`src/rtl/calc_pkg.sv`:
```
// Shared calculator definitions: FSM state encoding, BCD digit width, digit sizing helper.
// Latency: n/a (package only).
// Backpressure: n/a (package only).
package calc_pkg;

  // Three-phase sequencer encoding, shared with the divider's state machine.
  typedef enum logic [1:0] {
    ST_IDLE   = 2'd0,
    ST_SHIFT  = 2'd1,
    ST_FINISH = 2'd2
  } calc_state_e;

  localparam int BCD_W = 4;

  // Number of decimal digits needed for the largest unsigned value of the given width.
  function automatic int digits_for_bits(input int bits);
    longint unsigned max_v;
    int              n;
    max_v = (longint'(1) << bits) - 1;
    n     = 1;
    for (int i = 0; i < 20; i++) begin
      if (max_v >= 10) begin
        max_v = max_v / 10;
        n     = n + 1;
      end
    end
    return n;
  endfunction

endpackage

```
`src/rtl/bcd_add3.sv`:
```
// Double-dabble correction cell: a BCD digit of 5 or more gets +3 before the shift.
// Latency: combinational.
// Backpressure: none.
// Ports: din - working digit; dout - corrected digit.
module bcd_add3 (
  input  logic [3:0] din,
  output logic [3:0] dout
);

  assign dout = (din >= 4'd5) ? (din + 4'd3) : din;

endmodule

```
`src/rtl/bin_to_bcd.sv`:
```
// Sequential double-dabble converter: BITS-wide (optionally signed) value to sign + DIGITS packed BCD digits.
// Latency: BITS+2 cycles from accepted start to the done pulse.
// Backpressure: start is accepted only while ready=1; a start while busy is dropped, nothing is queued.
// Ports: clk/rst_n - clock and async active-low reset; value/start/ready - request side;
//        done - one-cycle result strobe; bcd/neg/overflow - registered result, stable between done pulses.
module bin_to_bcd
  import calc_pkg::*;
#(
  parameter int BITS   = 32,
  parameter int DIGITS = 10,
  parameter int SIGNED = 1
) (
  input  logic                      clk,
  input  logic                      rst_n,
  input  logic [BITS-1:0]           value,
  input  logic                      start,
  output logic                      ready,
  output logic                      done,
  output logic [BCD_W*DIGITS-1:0]   bcd,
  output logic                      neg,
  output logic                      overflow
);

  localparam int  BCD_TOT   = BCD_W * DIGITS;
  localparam int  CNT_W     = $clog2(BITS + 1);
  localparam bit  IS_SIGNED = (SIGNED != 0);

  calc_state_e          state_q, state_d;
  logic [CNT_W-1:0]     cnt_q, cnt_d;
  logic [BITS-1:0]      mag_q, mag_d;
  logic [BCD_TOT-1:0]   work_q, work_d;
  logic                 sign_w_q, sign_w_d;
  logic                 ovf_w_q, ovf_w_d;
  logic                 ready_q, ready_d;
  logic                 done_q, done_d;
  logic [BCD_TOT-1:0]   bcd_q, bcd_d;
  logic                 neg_q, neg_d;
  logic                 overflow_q, overflow_d;

  logic [BCD_TOT-1:0]   work_adj;
  logic [BITS-1:0]      value_neg;
  logic                 value_is_neg;

  // Two's-complement negate taken as unsigned: the most-negative input maps to 2^(BITS-1) exactly.
  assign value_neg    = ~value + BITS'(1);
  assign value_is_neg = IS_SIGNED & value[BITS-1];

  for (genvar g = 0; g < DIGITS; g++) begin : g_add3
    bcd_add3 u_add3 (
      .din  (work_q[g*BCD_W +: BCD_W]),
      .dout (work_adj[g*BCD_W +: BCD_W])
    );
  end

  always_comb begin
    state_d    = state_q;
    cnt_d      = cnt_q;
    mag_d      = mag_q;
    work_d     = work_q;
    sign_w_d   = sign_w_q;
    ovf_w_d    = ovf_w_q;
    ready_d    = ready_q;
    done_d     = 1'b0;
    bcd_d      = bcd_q;
    neg_d      = neg_q;
    overflow_d = overflow_q;

    case (state_q)
      ST_IDLE: begin
        if (start) begin
          mag_d    = value_is_neg ? value_neg : value;
          sign_w_d = value_is_neg;
          work_d   = '0;
          ovf_w_d  = 1'b0;
          cnt_d    = CNT_W'(BITS);
          state_d  = ST_SHIFT;
          ready_d  = 1'b0;
        end
      end

      ST_SHIFT: begin
        // A set top bit after correction would be shifted out of the digit array.
        work_d  = {work_adj[BCD_TOT-2:0], mag_q[BITS-1]};
        mag_d   = {mag_q[BITS-2:0], 1'b0};
        ovf_w_d = ovf_w_q | work_adj[BCD_TOT-1];
        cnt_d   = cnt_q - CNT_W'(1);
        if (cnt_q == CNT_W'(1)) begin
          state_d = ST_FINISH;
        end
      end

      ST_FINISH: begin
        bcd_d      = work_q;
        neg_d      = sign_w_q;
        overflow_d = ovf_w_q;
        done_d     = 1'b1;
        state_d    = ST_IDLE;
        ready_d    = 1'b1;
      end

      default: begin
        state_d = ST_IDLE;
        ready_d = 1'b1;
      end
    endcase
  end

  always_ff @(posedge clk or negedge rst_n) begin
    if (!rst_n) begin
      state_q    <= ST_IDLE;
      cnt_q      <= '0;
      mag_q      <= '0;
      work_q     <= '0;
      sign_w_q   <= 1'b0;
      ovf_w_q    <= 1'b0;
      ready_q    <= 1'b1;
      done_q     <= 1'b0;
      bcd_q      <= '0;
      neg_q      <= 1'b0;
      overflow_q <= 1'b0;
    end else begin
      state_q    <= state_d;
      cnt_q      <= cnt_d;
      mag_q      <= mag_d;
      work_q     <= work_d;
      sign_w_q   <= sign_w_d;
      ovf_w_q    <= ovf_w_d;
      ready_q    <= ready_d;
      done_q     <= done_d;
      bcd_q      <= bcd_d;
      neg_q      <= neg_d;
      overflow_q <= overflow_d;
    end
  end

  assign ready    = ready_q;
  assign done     = done_q;
  assign bcd      = bcd_q;
  assign neg      = neg_q;
  assign overflow = overflow_q;

endmodule

```
`config.mk`:
```
export PLATFORM = asap7
export DESIGN_NAME = bin_to_bcd
export DESIGN_NICKNAME = d
export VERILOG_FILES = /design/src/rtl/calc_pkg.sv /design/src/rtl/bcd_add3.sv /design/src/rtl/bin_to_bcd.sv
export SDC_FILE = /design/constraint.sdc
export NUM_CORES = 1
export LEC_CHECK = 0
export ABC_AREA = 1
export BUFFER_PORTS_ARGS = -buffer_cell BUFx4_ASAP7_75t_R
export CORE_AREA = 1.5 1.5 18.2 18.4
export CORNER = BC
export DETAILED_ROUTE_END_ITERATION = 7
export DIE_AREA = 0 0 19.7 19.9
export REMOVE_ABC_BUFFERS = 1
export SYNTH_ARGS = -nofsm -noshare
export SYNTH_HDL_FRONTEND = slang
export SYNTH_SLANG_ARGS = --single-unit
```
`constraint.sdc`:
```
# times in ps, capacitances in fF
create_clock -name clk -period 350 [get_ports clk]
set_clock_uncertainty 10 [all_clocks]
set_input_delay 17.5 -clock clk [delete_from_list [all_inputs] [get_ports clk]]
set_output_delay 17.5 -clock clk [all_outputs]
set_load 2 [all_outputs]
```
======== Word level (Yosys, flattened, before mapping) ========
Cells that the tools add are included.
operators by class
  $add $sub $neg .......................... 12
  order comparisons ....................... 10
  eq/ne operators ......................... 5
  multiplexer cells ....................... 24
  bitwise gates (word level) .............. 3
  reduce and logical (&&, ||, !) cells .... 6
operator list
  kind                     count
  $pmux W40 S2             1
  $mux W32                 2
  $pmux W32 S2             1
  $add A4 B2 Y4 const B    10
  $ge A4 B3 Y1 const B     10
  $mux W4                  10
  $mux W40                 1
  $add A32 B1 Y32 const B  1
  $not A32 Y32             1
  $pmux W6 S2              1
  $reduce_and A2 Y1        4
  $eq A6 B1 Y1 const B     1
  $mux W6                  1
  $sub A6 B1 Y6 const B    1
  $mux W2                  2
  $ne A2 B2 Y1 const B     2
  $pmux W1 S2              2
  $pmux W2 S2              1
  $eq A2 B1 Y1 const B     1
  $eq A2 B2 Y1 const B     1
  $logic_not A2 Y1         1
  $mux W1                  2
  $reduce_bool A2 Y1       1
  $not A1 Y1               1
  $or A1 B1 Y1             1
word-level totals
  bits in registers ....................... 126
  input bits .............................. 35
  output and inout bits ................... 44
  logic and storage cells ................. 71

======== Longest topological paths before layout ========
Gate-level depths: netlist of run 1.
  word-level depth ........................ 5
  depth in mapped cells ................... 10
  mapped depth without buffers ............ 10

======== Cells and area by module ========
A second synthesis of run 1 with hierarchy kept.
second synthesis, totals
  cells, all modules ...................... 859
  area total of the unflattened synthesis .. 114.832 um^2
modules (own cells, without submodules)
  module      instances  cells each  area an instance (um^2)  seq. area each (um^2)
  bin_to_bcd  1          699         97.190                   47.764
  bcd_add3    10         16          1.764                    0.000

======== Least setup slack after synthesis of run 1 ========
No wires, ideal clock.
  path type ............................... reg2reg
  from .................................... register state_q[0]
  to ...................................... register mag_q[0]
  library setup time ...................... 14.8 ps
  arrival ................................. 155.4 ps
  required time ........................... 325.2 ps
  setup slack ............................. 169.8 ps
  stages on the path, launching flop included .. 7
  buffers on the path ..................... 3
  clock period less this slack ............ 180.2 ps
  cell sequence ........................... DFFASRHQNx1 INVx2 BUFx2 OAI21x1 BUFx3 BUFx2 AO22x1
on the way
  cells in the longest elaborated chain, start to end .. 3
  elaborated cells between the ends (all ways) .. 6
  classes of those cells .................. 2 x eq/ne; 1 x mux; 3 x reduce/logical
ends and longest elaborated chain
  item                                                          RTL line           text
  from (decl)                                                   bin_to_bcd.sv:28   calc_state_e state_q, state_d;
  from (signal assigned)                                        bin_to_bcd.sv:122  state_q <= state_d;
  $eq A2 B1 Y1 or $logic_not A2 Y1 (tied branches)              bin_to_bcd.sv:68   case (state_q)
  $reduce_bool A2 Y1 (no line) or $ne A2 B2 Y1 (tied branches)  n/a
  $reduce_and A2 Y1 (no line)                                   n/a
  to (signal assigned)                                          bin_to_bcd.sv:124  mag_q <= mag_d;
  to (decl)                                                     bin_to_bcd.sv:30   logic [BITS-1:0] mag_q, mag_d;
Several ways; a longest one is shown, not always the timed one.
A chain may end at the register's enable or synchronous reset.

======== Worst setup path after layout of run 1 ========
  from .................................... register state_q[0]
  to ...................................... register mag_q[31]
Same word-level chain as after synthesis.

==> results of run 1 <==
registers in the layout, indices dropped and copies added (netlist names):
| name | flops |
|---|---|
| mag_q | 32 |
| cnt_q | 6 |
| neg | 1 |
| done | 1 |
| ready | 1 |
| work_q | 40 |
| state_q | 2 |
| overflow | 1 |
| ovf_w_q | 1 |
| bcd | 40 |
| sign_w_q | 1 |
logic make-up after synthesis:
| logic type | Yosys count |
|---|---|
| xor gates and xnor gates | 18 |
| DFF | 126 |
| and+or+nand+nor | 252 |
| buffers and inverters | 192 |
| AOI/OAI and AO/OA | 237 |
| other | 1 |
worst reg2reg max path: cells and delay by family, from the launching register on:
family                 cells  stage delay, ps
buffers and inverters      3              83
DFF                        1              45
AOI/OAI and AO/OA          1              18
and+or+nand+nor            3              73
cell usage after synthesis, drive strengths merged:
cell / n / share of area, %
INV: 155 / 6.3
DFFASRHQN: 126 / 44
AO21: 97 / 7.8
NAND2: 96 / 8.1
NOR2: 95 / 7.9
OAI21: 43 / 4.6
AO32: 38 / 4.1
BUF: 37 / 2.6
AND2: 30 / 2.4
AO22: 24 / 2.9
AOI21: 21 / 2.2
XOR2: 14 / 2.1
OR3: 11 / 0.88
OA21: 9 / 0.84
AND3: 4 / 0.32
NOR3: 4 / 0.59
OR2: 4 / 0.32
XNOR2: 4 / 0.59
AOI211: 3 / 0.48
AND4: 2 / 0.19
OR4: 2 / 0.19
OR5: 2 / 0.21
AND5: 1 / 0.11
AO221: 1 / 0.13
NAND3: 1 / 0.15
OAI22: 1 / 0.13
TIEHI: 1 / 0.040
power groups by stage:
| stage | Combinational, mW | Clock, mW | Sequential, mW |
|---|---|---|---|
| 4_1_cts | 1.36 | 0.602 | 0.935 |
| 5_1_grt | 1.43 | 0.621 | 0.945 |
| 2_1_floorplan | 1.09 | 0 | 0.928 |
| 3_3_place_gp | 1.30 | 0 | 0.944 |
| 6_report | 1.35 | 0.595 | 0.933 |
| 3_5_place_dp | 1.31 | 0 | 0.943 |
per-stage QoR:
step	worst slack (ps)	instance area, sq um	cells
after floorplan	-24.0	112	914
after global placement	112	125	1130
after detailed placement	111	125	1130
after CTS	106	137	1252
after global routing	92.1	137	1252
final	106	137	1252
area by class of cell:
| cell class | instances | area [sq um] |
|---|---|---|
| clock buffer | 19 | 3.83 |
| clock inverter | 13 | 1.68 |
| fill | 1559 | 143 |
| inverter | 155 | 6.84 |
| multi-input combinational | 507 | 51.5 |
| sequential | 126 | 47.8 |
| tap | 124 | 3.62 |
| tie | 126 | 5.51 |
| timing repair buffer | 182 | 16.0 |
what timing repair did:
| action | 4_1_cts | 5_1_grt |
|---|---|---|
| hold endpoints to repair | 94 | 0 |
| gates resized for setup | 0 | 0 |
| hold buffers | 90 | 0 |
layer usage:
metal | vias to the layer above | part of all wire [%] | GRT usage (%)
M2 | 4397 | 43 | 17.0
M1 | 3128 | - | -
M6 | 0 | 0 | 0
M4 | 46 | 7.4 | 1.88
M7 | - | 0 | 0
M3 | 378 | 48 | 13.9
M5 | 0 | 1.8 | 1.38
worst paths after layout:
check | end
min in group asynchronous | bcd[19]
worst min-delay path | mag_q[29]
max in group asynchronous | mag_q[25]
worst max register to register | mag_q[31]
worst max-delay path | mag_q[31]
worst min register to register | mag_q[7]
==> impl_metrics.json, run 1 <==
{
  "cap_violations": 0,
  "drtIter0Drc": 179,
  "synth.ff_latch_count": 126,
  "finalPower_mw": 2.88,
  "clkLatencyLatePin_ps": 63,
  "dieHeight_um": 19.9,
  "crit_start": "state_q[0]",
  "tns_ps": 0,
  "avgSynthCellArea_sq_um": 0.132,
  "vias_per_cell": 6.35,
  "synth_fa_ha_area_share_pct": 0,
  "setup_viol": 0,
  "status": "finished clean",
  "fin_util_pct": 49.0,
  "cts.htree.levels": 4,
  "netSwitchingFraction_pct": 38.1,
  "worstSetupPathDepth": 7,
  "r2r_start": "state_q[0]",
  "syn_area_sq_um": 109,
  "reg2reg_depth": 7,
  "ir_drop_uv": 8690,
  "hp-start": "value[29]",
  "min_path_type": "in -> reg",
  "rows": 62,
  "clk_path_buf_depth": 2,
  "wl_m4_um": 164,
  "worstSetupStartpointType": "flip-flop",
  "cp_slowest_cell": "DFFASRHQNx1",
  "final_common_cell": "INVx1",
  "slew_headroom_pct": 35.6,
  "cts_tree": "done",
  "synth-seq-area-share_pct": 43.8,
  "drtAntennaViolNets": 0,
  "cpPeakStageDelay_ps": 45,
  "path_cells": "INVx2 -> NAND2x2 -> BUFx3 -> NAND2x1 -> INVx1 -> AND4x1 -> AO221x1",
  "drive_gt1_share_pct": 25.9,
  "wl_m3_mm": 1.06,
  "synth_comb_area_leader": "compound AO/OA/AOI/OAI gates",
  "drc": 0,
  "via_count": 7949,
  "p_switching_mw": 1.10,
  "rsz0062_at_grt": "no",
  "arrival_ps": 280,
  "fin_crit_ps": 244,
  "m2_length_um": 939,
  "wl_per_cell_um": 1.76,
  "critPathMaxFanout": 21,
  "drt_pass1_iterations": 4,
  "wirelength_mm": 2.21,
  "coreArea_sq_um": 279,
  "crit_family": "buffers and inverters",
  "hold_viol": 0,
  "antennaDiodeCount": 0,
  "yosysWarnings": 1,
  "worst_slew_pin_slew_ps": 206,
  "grt_pass1_vias": 7383,
  "cts_inserted_buffers": 17,
  "synth-compound-area-share_pct": 23.2,
  "p_leak_nw": 66.8,
  "start_util_pct": 39.0,
  "cts.sinks": 126,
  "fp.dieW_um": 19.7,
  "areaGrowthSynthToFinish_pct": 25.5,
  "track_usage_pct": 7.02,
  "p_comb_share_pct": 46.9,
  "die-area_sq_um": 392,
  "hold_ws_ps": 1.87,
  "p_int_mw": 1.78,
  "path_buf_inv": 3,
  "mostFrequentLayoutCells": "INVx1 (152), DFFASRHQNx1 (126), TIEHIx1 (126)",
  "synthXorXnorAreaFrac_pct": 2.65,
  "grt_max_degree": 77,
  "postCtsSetupBuffers": 0,
  "worstSetupPathType": "reg -> reg",
  "clk_pin_slew_worst_paths_ps": 12,
  "holdPathStages": 7,
  "gr-total-overflow": 0,
  "cp-end-kind": "flip-flop",
  "max_freq_mhz": 4100,
  "yosysUniqueCellTypes": 33,
  "hpwl_mm": 1.55,
  "worstPathRequired_ps": 386,
  "reg2reg_slack_ps": 106,
  "period_share_pct": 69.7,
  "clockPowerShare_pct": 20.7,
  "report.final.slew_viol_count": 0,
  "boundaryPins": 79,
  "synthSimpleGateAreaFrac_pct": 21.4,
  "grt_first_pass_wirelength_mm": 3.60,
  "power-per-cell-area_nw_per_um2": 21100,
  "layout.nets": 1150,
  "seqPwrFrac_pct": 32.4,
  "syn_inst": 826,
  "clockRootBuffer": "BUFx4",
  "port_buffers": 78,
  "place_congestion": 0.532
}
Power figures use the tool's default switching activity.
==> inputs of run 2 (changes only) <==
==> constraint.sdc (replaced) <==
# times in ps, capacitances in fF
create_clock -name clk -period 210 [get_ports clk]
set_clock_uncertainty 10 [all_clocks]
set_input_delay 10.5 -clock clk [delete_from_list [all_inputs] [get_ports clk]]
set_output_delay 10.5 -clock clk [all_outputs]
set_load 2 [all_outputs]
==> run 2 against run 1 <==
  * The flow now finishes with violations (hold timing)
  * Total power up 73%
  * Global-route usage is 0.12 points higher
  * Setup slack got worse by 110 ps
  * Via count is 1.2% higher
  * Design area grew 2.6%
==> impl_metrics.json, run 2 (same netlist as run 1, synthesis figures left out) <==
{
  "min_path_type": "in -> reg",
  "worstPathRequired_ps": 245,
  "rsz0062_at_grt": "no",
  "cp-end-kind": "flip-flop",
  "coreArea_sq_um": 279,
  "crit_family": "compound AO/OA/AOI/OAI gates",
  "cp_slowest_cell": "DFFASRHQNx1",
  "m2_length_um": 914,
  "setup_viol": 0,
  "path_cells": "INVx2 -> OAI21x1 -> BUFx6f -> AO32x1 -> AOI21x1",
  "hold_ws_ps": -0.387,
  "status": "finished, violations left",
  "arrival_ps": 245,
  "cpPeakStageDelay_ps": 45,
  "hold_viol": 1,
  "setup_slack_ps": 0.216,
  "reg2reg_depth": 5,
  "p_leak_nw": 70.3,
  "finalPower_mw": 4.98,
  "final_cells": 1296,
  "grt_pass1_vias": 7548,
  "holdPathStages": 6,
  "max_freq_mhz": 4770,
  "place_congestion": 0.546,
  "worst_slew_pin_slew_ps": 196,
  "port_buffers": 78,
  "track_usage_pct": 7.14,
  "drtIter0Drc": 177,
  "dp_slack_ps": 11.5,
  "worstSetupStartpointType": "flip-flop",
  "cts_inserted_buffers": 17,
  "dieHeight_um": 19.9,
  "wl_per_cell_um": 1.71,
  "wl_m3_mm": 1.09,
  "hpwl_mm": 1.62,
  "wl_m4_um": 176,
  "clk_pin_slew_worst_paths_ps": 11,
  "grt_first_pass_wirelength_mm": 3.67,
  "final_common_cell": "INVx1",
  "top_layer": "M5",
  "path_buf_inv": 2,
  "vias_per_cell": 6.21,
  "cts_tree": "done",
  "ir_drop_uv": 13500,
  "slew_headroom_pct": 38.7,
  "period_share_pct": 99.9,
  "power-per-cell-area_nw_per_um2": 35500,
  "cap_violations": 0,
  "cts.sinks": 126,
  "drtAntennaViolNets": 0,
  "antennaDiodeCount": 0,
  "layout.nets": 1194,
  "place_inst": 1145,
  "drc": 0,
  "fin_util_pct": 50.3,
  "critPathMaxFanout": 61,
  "gr-total-overflow": 0,
  "die-area_sq_um": 392,
  "mostFrequentLayoutCells": "INVx1 (152), DFFASRHQNx1 (126), TIEHIx1 (126)",
  "drt_pass1_iterations": 3,
  "cts.htree.levels": 4,
  "report.final.slew_viol_count": 0,
  "tns_ps": 0,
  "start_util_pct": 39.0,
  "worstSetupPathType": "reg -> reg",
  "finalInstanceArea_sq_um": 140,
  "grt_max_degree": 62,
  "via_count": 8043,
  "clk_path_buf_depth": 2,
  "clkLatencyLatePin_ps": 66,
  "fp.dieW_um": 19.7,
  "rows": 62,
  "boundaryPins": 79,
  "drive_gt1_share_pct": 28.7,
  "clockRootBuffer": "BUFx4",
  "fin_crit_ps": 210,
  "violations": "hold timing",
  "areaGrowthSynthToFinish_pct": 28.8,
  "wirelength_mm": 2.22,
  "placedInstanceArea_sq_um": 126,
  "worstSetupPathDepth": 5
}
==> run 2: changes by cell type in the layout (fill, tap and decap cells not counted), sizes merged <==
cell	delta
CKINVDC	-2
INV	-5
BUF	+51
==> run 2: timing repair <==
item | CTS | global route
setup buffers | 0 | 2
endpoints found under the setup margin | 0 | 13
hold endpoints to repair | 104 | 5
resized for setup | 0 | 1
hold buffers | 115 | 2
==> run 2: path summary, 6_finish.rpt <==
check,start,endpoint,slack (ps)
hold reg to reg,mag_q[12],mag_q[12],29
setup / recovery,state_q[0],mag_q[18],0.2
min in group asynchronous,rst_n,mag_q[11],4
setup reg to reg,state_q[0],mag_q[18],0.2
max in group asynchronous,rst_n,ready,70
hold / removal,value[3],mag_q[3],-0.4
==> run 2: cell type report <==
cell class	instances	area, sq um
multi-input combinational	507	51.5
tie	126	5.51
sequential	126	47.8
clock inverter	6	0.525
tap	124	3.62
inverter	155	6.85
timing repair buffer	226	19.6
clock buffer	26	5.02
fill	1509	139
==> run 2: worst min-delay path, cell delays in order <==
cell and delay (ps):
BUFx2 10, BUFx4 18, BUFx2 13, INVx1 6, AO21x1 15, AO22x1 14
==> run 2: layer usage <==
layer	up-vias	GRT usage (%)
M4	49	2.02
M3	351	14.5
M5	0	1.45
M1	3216	-
M6	0	0
M2	4427	16.8
M7	-	0
==> run 2: power by group <==
group          total, mW  internal [mW]  switching [mW]
logic               2.36           1.18            1.18
clock network       1.06          0.676           0.384
registers           1.56           1.32           0.238
total               4.98           3.18            1.80
==> inputs of run 3 (changes only) <==
--- a/config.mk
+++ b/config.mk
@@ -7,11 +7,14 @@
 export LEC_CHECK = 0
 export ABC_AREA = 1
 export BUFFER_PORTS_ARGS = -buffer_cell BUFx4_ASAP7_75t_R
-export CORE_AREA = 1.5 1.5 18.2 18.4
+export CORE_AREA = 1.5 1.5 18.6 18.8
 export CORNER = BC
+export CTS_BUF_LIST = BUFx4_ASAP7_75t_R BUFx8_ASAP7_75t_R
 export DETAILED_ROUTE_END_ITERATION = 7
-export DIE_AREA = 0 0 19.7 19.9
+export DIE_AREA = 0 0 20.1 20.3
 export REMOVE_ABC_BUFFERS = 1
 export SYNTH_ARGS = -nofsm -noshare
 export SYNTH_HDL_FRONTEND = slang
+export SYNTH_HIERARCHICAL = 1
+export SYNTH_MINIMUM_KEEP_SIZE = 0
 export SYNTH_SLANG_ARGS = --single-unit
==> run 3 against run 2 <==
  * Die area grew 4.1%
  * Hold slack gained 2.7 ps
  * Critical path depth grew 2
  * Combinational power grew 20%
  * Wire length grew 5.8%
  * Critical endpoint is now mag_q[21]
  * Sequential share of layout area shrank 1.1 points
  * First-iteration DRC count grew 8.5%
  * The flow now finishes without violations
  * Sequential cell count is the same
  * Sequential power is essentially flat
==> impl_metrics.json, run 3 <==
{
  "dieHeight_um": 20.3,
  "drive_gt1_share_pct": 29.2,
  "yosysUniqueCellTypes": 32,
  "die-area_sq_um": 408,
  "mostFrequentLayoutCells": "INVx1 (150), DFFASRHQNx1 (126), TIEHIx1 (126)",
  "vias_per_cell": 6.36,
  "hold_ws_ps": 2.27,
  "grt_first_pass_wirelength_mm": 3.90,
  "worstSetupPathDepth": 7,
  "final_common_cell": "INVx1",
  "slew_headroom_pct": 40.8,
  "synth.area.top_cells": "DFFASRHQNx1 (42%), NOR2x1 (8.2%), INVx1 (5.7%)",
  "crit_family": "buffers and inverters",
  "yosysTopAreaCellShare_pct": 41.6,
  "worstSetupStartpointType": "flip-flop",
  "yosysWarnings": 42,
  "syn_area_sq_um": 115,
  "place_congestion": 0.533,
  "synthArstFlopShare_pct": 100,
  "synth-seq-area-share_pct": 41.6,
  "setup_slack_ps": 3.68,
  "hold_viol": 0,
  "track_usage_pct": 7.25,
  "wl_per_cell_um": 1.78,
  "netSwitchingFraction_pct": 41.2,
  "synth.ff_latch_count": 126,
  "hpwl_mm": 1.64,
  "clockPowerShare_pct": 15.6,
  "fp.dieW_um": 20.1,
  "drtIter0Drc": 192,
  "p_int_mw": 3.09,
  "finalPower_mw": 5.25,
  "cts.sinks": 126,
  "max_freq_mhz": 4850,
  "synth_common_cells": "INVx1 (150), DFFASRHQNx1 (126), NOR2x1 (107)",
  "cts.htree.levels": 4,
  "yosysTopAreaCell": "DFFASRHQNx1",
  "boundaryPins": 79,
  "reg2reg_depth": 7,
  "cpPeakStageDelay_ps": 49,
  "grt_pass1_vias": 7825,
  "grt_max_degree": 50,
  "period_share_pct": 98.2,
  "cap_violations": 0,
  "yosys_most_used_dff": "DFFASRHQNx1",
  "p_leak_nw": 72.1,
  "worstPathRequired_ps": 244,
  "coreArea_sq_um": 290,
  "seqPwrFrac_pct": 30.2,
  "cp-end-kind": "flip-flop",
  "setup_viol": 0,
  "cts_inserted_buffers": 17,
  "areaGrowthSynthToFinish_pct": 26.2,
  "clk_path_buf_depth": 2,
  "drc": 0,
  "report.final.slew_viol_count": 0,
  "clk_pin_slew_worst_paths_ps": 14,
  "port_buffers": 78,
  "dp_slack_ps": 10.0,
  "cts_tree": "done",
  "syn_inst": 859,
  "antennaDiodeCount": 0,
  "power-per-cell-area_nw_per_um2": 36200,
  "critPathMaxFanout": 24,
  "drtAntennaViolNets": 0,
  "worst_slew_pin_slew_ps": 190,
  "layout.nets": 1216,
  "gr-total-overflow": 0,
  "cp_slowest_cell": "DFFASRHQNx1",
  "drt_pass1_iterations": 5,
  "path_buf_inv": 3,
  "rows": 63,
  "min_path_type": "in -> reg",
  "start_util_pct": 39.6,
  "ir_drop_uv": 11900,
  "via_count": 8390,
  "arrival_ps": 240,
  "synth_most_common_cell": "INVx1",
  "status": "finished clean",
  "worstSetupPathType": "reg -> reg",
  "p_switching_mw": 2.16,
  "rsz0062_at_grt": "yes",
  "clkLatencyLatePin_ps": 59,
  "holdPathStages": 6,
  "avgSynthCellArea_sq_um": 0.134,
  "p_comb_share_pct": 54.2,
  "fin_crit_ps": 206,
  "clockRootBuffer": "BUFx4",
  "path_cells": "BUFx3 -> AND2x2 -> NOR2x2 -> BUFx12f -> AO32x1 -> AOI21x1 -> BUFx2",
  "wirelength_mm": 2.35
}
[run 3: changes by cell type in the layout (fill, tap and decap cells not counted), moves of 10 or more]
cell / previous run / this run
AND2x2: 30 / 40
AO21x1: 97 / 72
AO22x1: 24 / 0
AO32x1: 38 / 52
AOI211x1: 3 / 20
AOI21x1: 21 / 43
BUFx10: 16 / 0
BUFx2: 118 / 106
BUFx8: 5 / 16
NAND2x1: 88 / 69
NOR2x1: 89 / 106
OAI21x1: 43 / 54
XOR2x1: 0 / 10
[run 3: worst register-to-register path, stage delays in order (launching register included)]
cell	delay, ps
DFFASRHQNx1	49
BUFx3	18
AND2x2	22
NOR2x2	17
BUFx12f	19
AO32x1	35
AOI21x1	10
BUFx2	14
[run 3: path summary, 6_finish.rpt]
kind,start,end,slack (ps)
setup / recovery,state_q[1],mag_q[21],4
hold / removal,value[2],mag_q[2],2
setup reg to reg,state_q[1],mag_q[21],4
hold reg to reg,mag_q[31],work_q[0],27
max in group asynchronous,rst_n,ready,84
min in group asynchronous,rst_n,mag_q[5],8
[run 3: timing repair]
action | in CTS | in global routing
setup endpoints to repair | 0 | 10
hold buffers | 105 | 1
setup buffers | 0 | 4
gates resized for setup | 0 | 1
hold endpoints to repair | 93 | 1
[run 3: per-layer routing]
metal | track usage, % | share of wire [%] | wire (um) | up-vias
M3 | 14.5 | 50 | 1170 | 341
M4 | 1.76 | 6.8 | 160 | 55
M7 | 0 | 0 | 0 | -
M1 | - | - | - | 3293
M5 | 1.47 | 2.0 | 48 | 0
M6 | 0 | 0 | 0 | 0
M2 | 17.5 | 41 | 974 | 4701
[run 3: kinds of logic after synthesis]
family                 count (synthesis)  share of synthesized area [%]
flip-flops                           126                           41.6
XOR/XNOR                              21                           3.07
buffers and inverters                201                           9.67
AO/OA/AOI/OAI                        262                           25.8
AND/OR/NAND/NOR                      248                           19.9
other                                  1                         0.0381
[run 3: through the flow]
stage | utilization [%] | setup TNS [ps] | cell area [sq um] | instances
CTS | 49.7 | 0 | 144 | 1315
floorplan | - | -23031 | 116 | 938
detailed placement | 45.4 | 0 | 132 | 1178
finish | 49.9 | 0 | 145 | 1320
global placement | 45.4 | 0 | 132 | 1178
global route | 49.9 | -3.38 | 145 | 1320
[run 3: power groups by stage]
stage / Combinational [mW] / Sequential [mW] / Clock [mW]
after detailed placement: 2.73 / 1.61 / 0
after global placement: 2.72 / 1.61 / 0
after floorplan: 2.23 / 1.59 / 0
after global routing: 3.00 / 1.61 / 0.863
final: 2.84 / 1.58 / 0.821
after CTS: 2.85 / 1.59 / 0.831
[run 3: area by class of cell]
cell class | instances | area [sq um]
Clock buffer | 17 | 2.90
Clock inverter | 15 | 1.98
Fill cell | 1574 | 145
Inverter | 155 | 6.87
Multi-Input combinational cell | 531 | 56.0
Sequential cell | 126 | 47.8
Tap cell | 126 | 3.67
Tie cell | 126 | 5.51
Timing Repair Buffer | 224 | 20.2
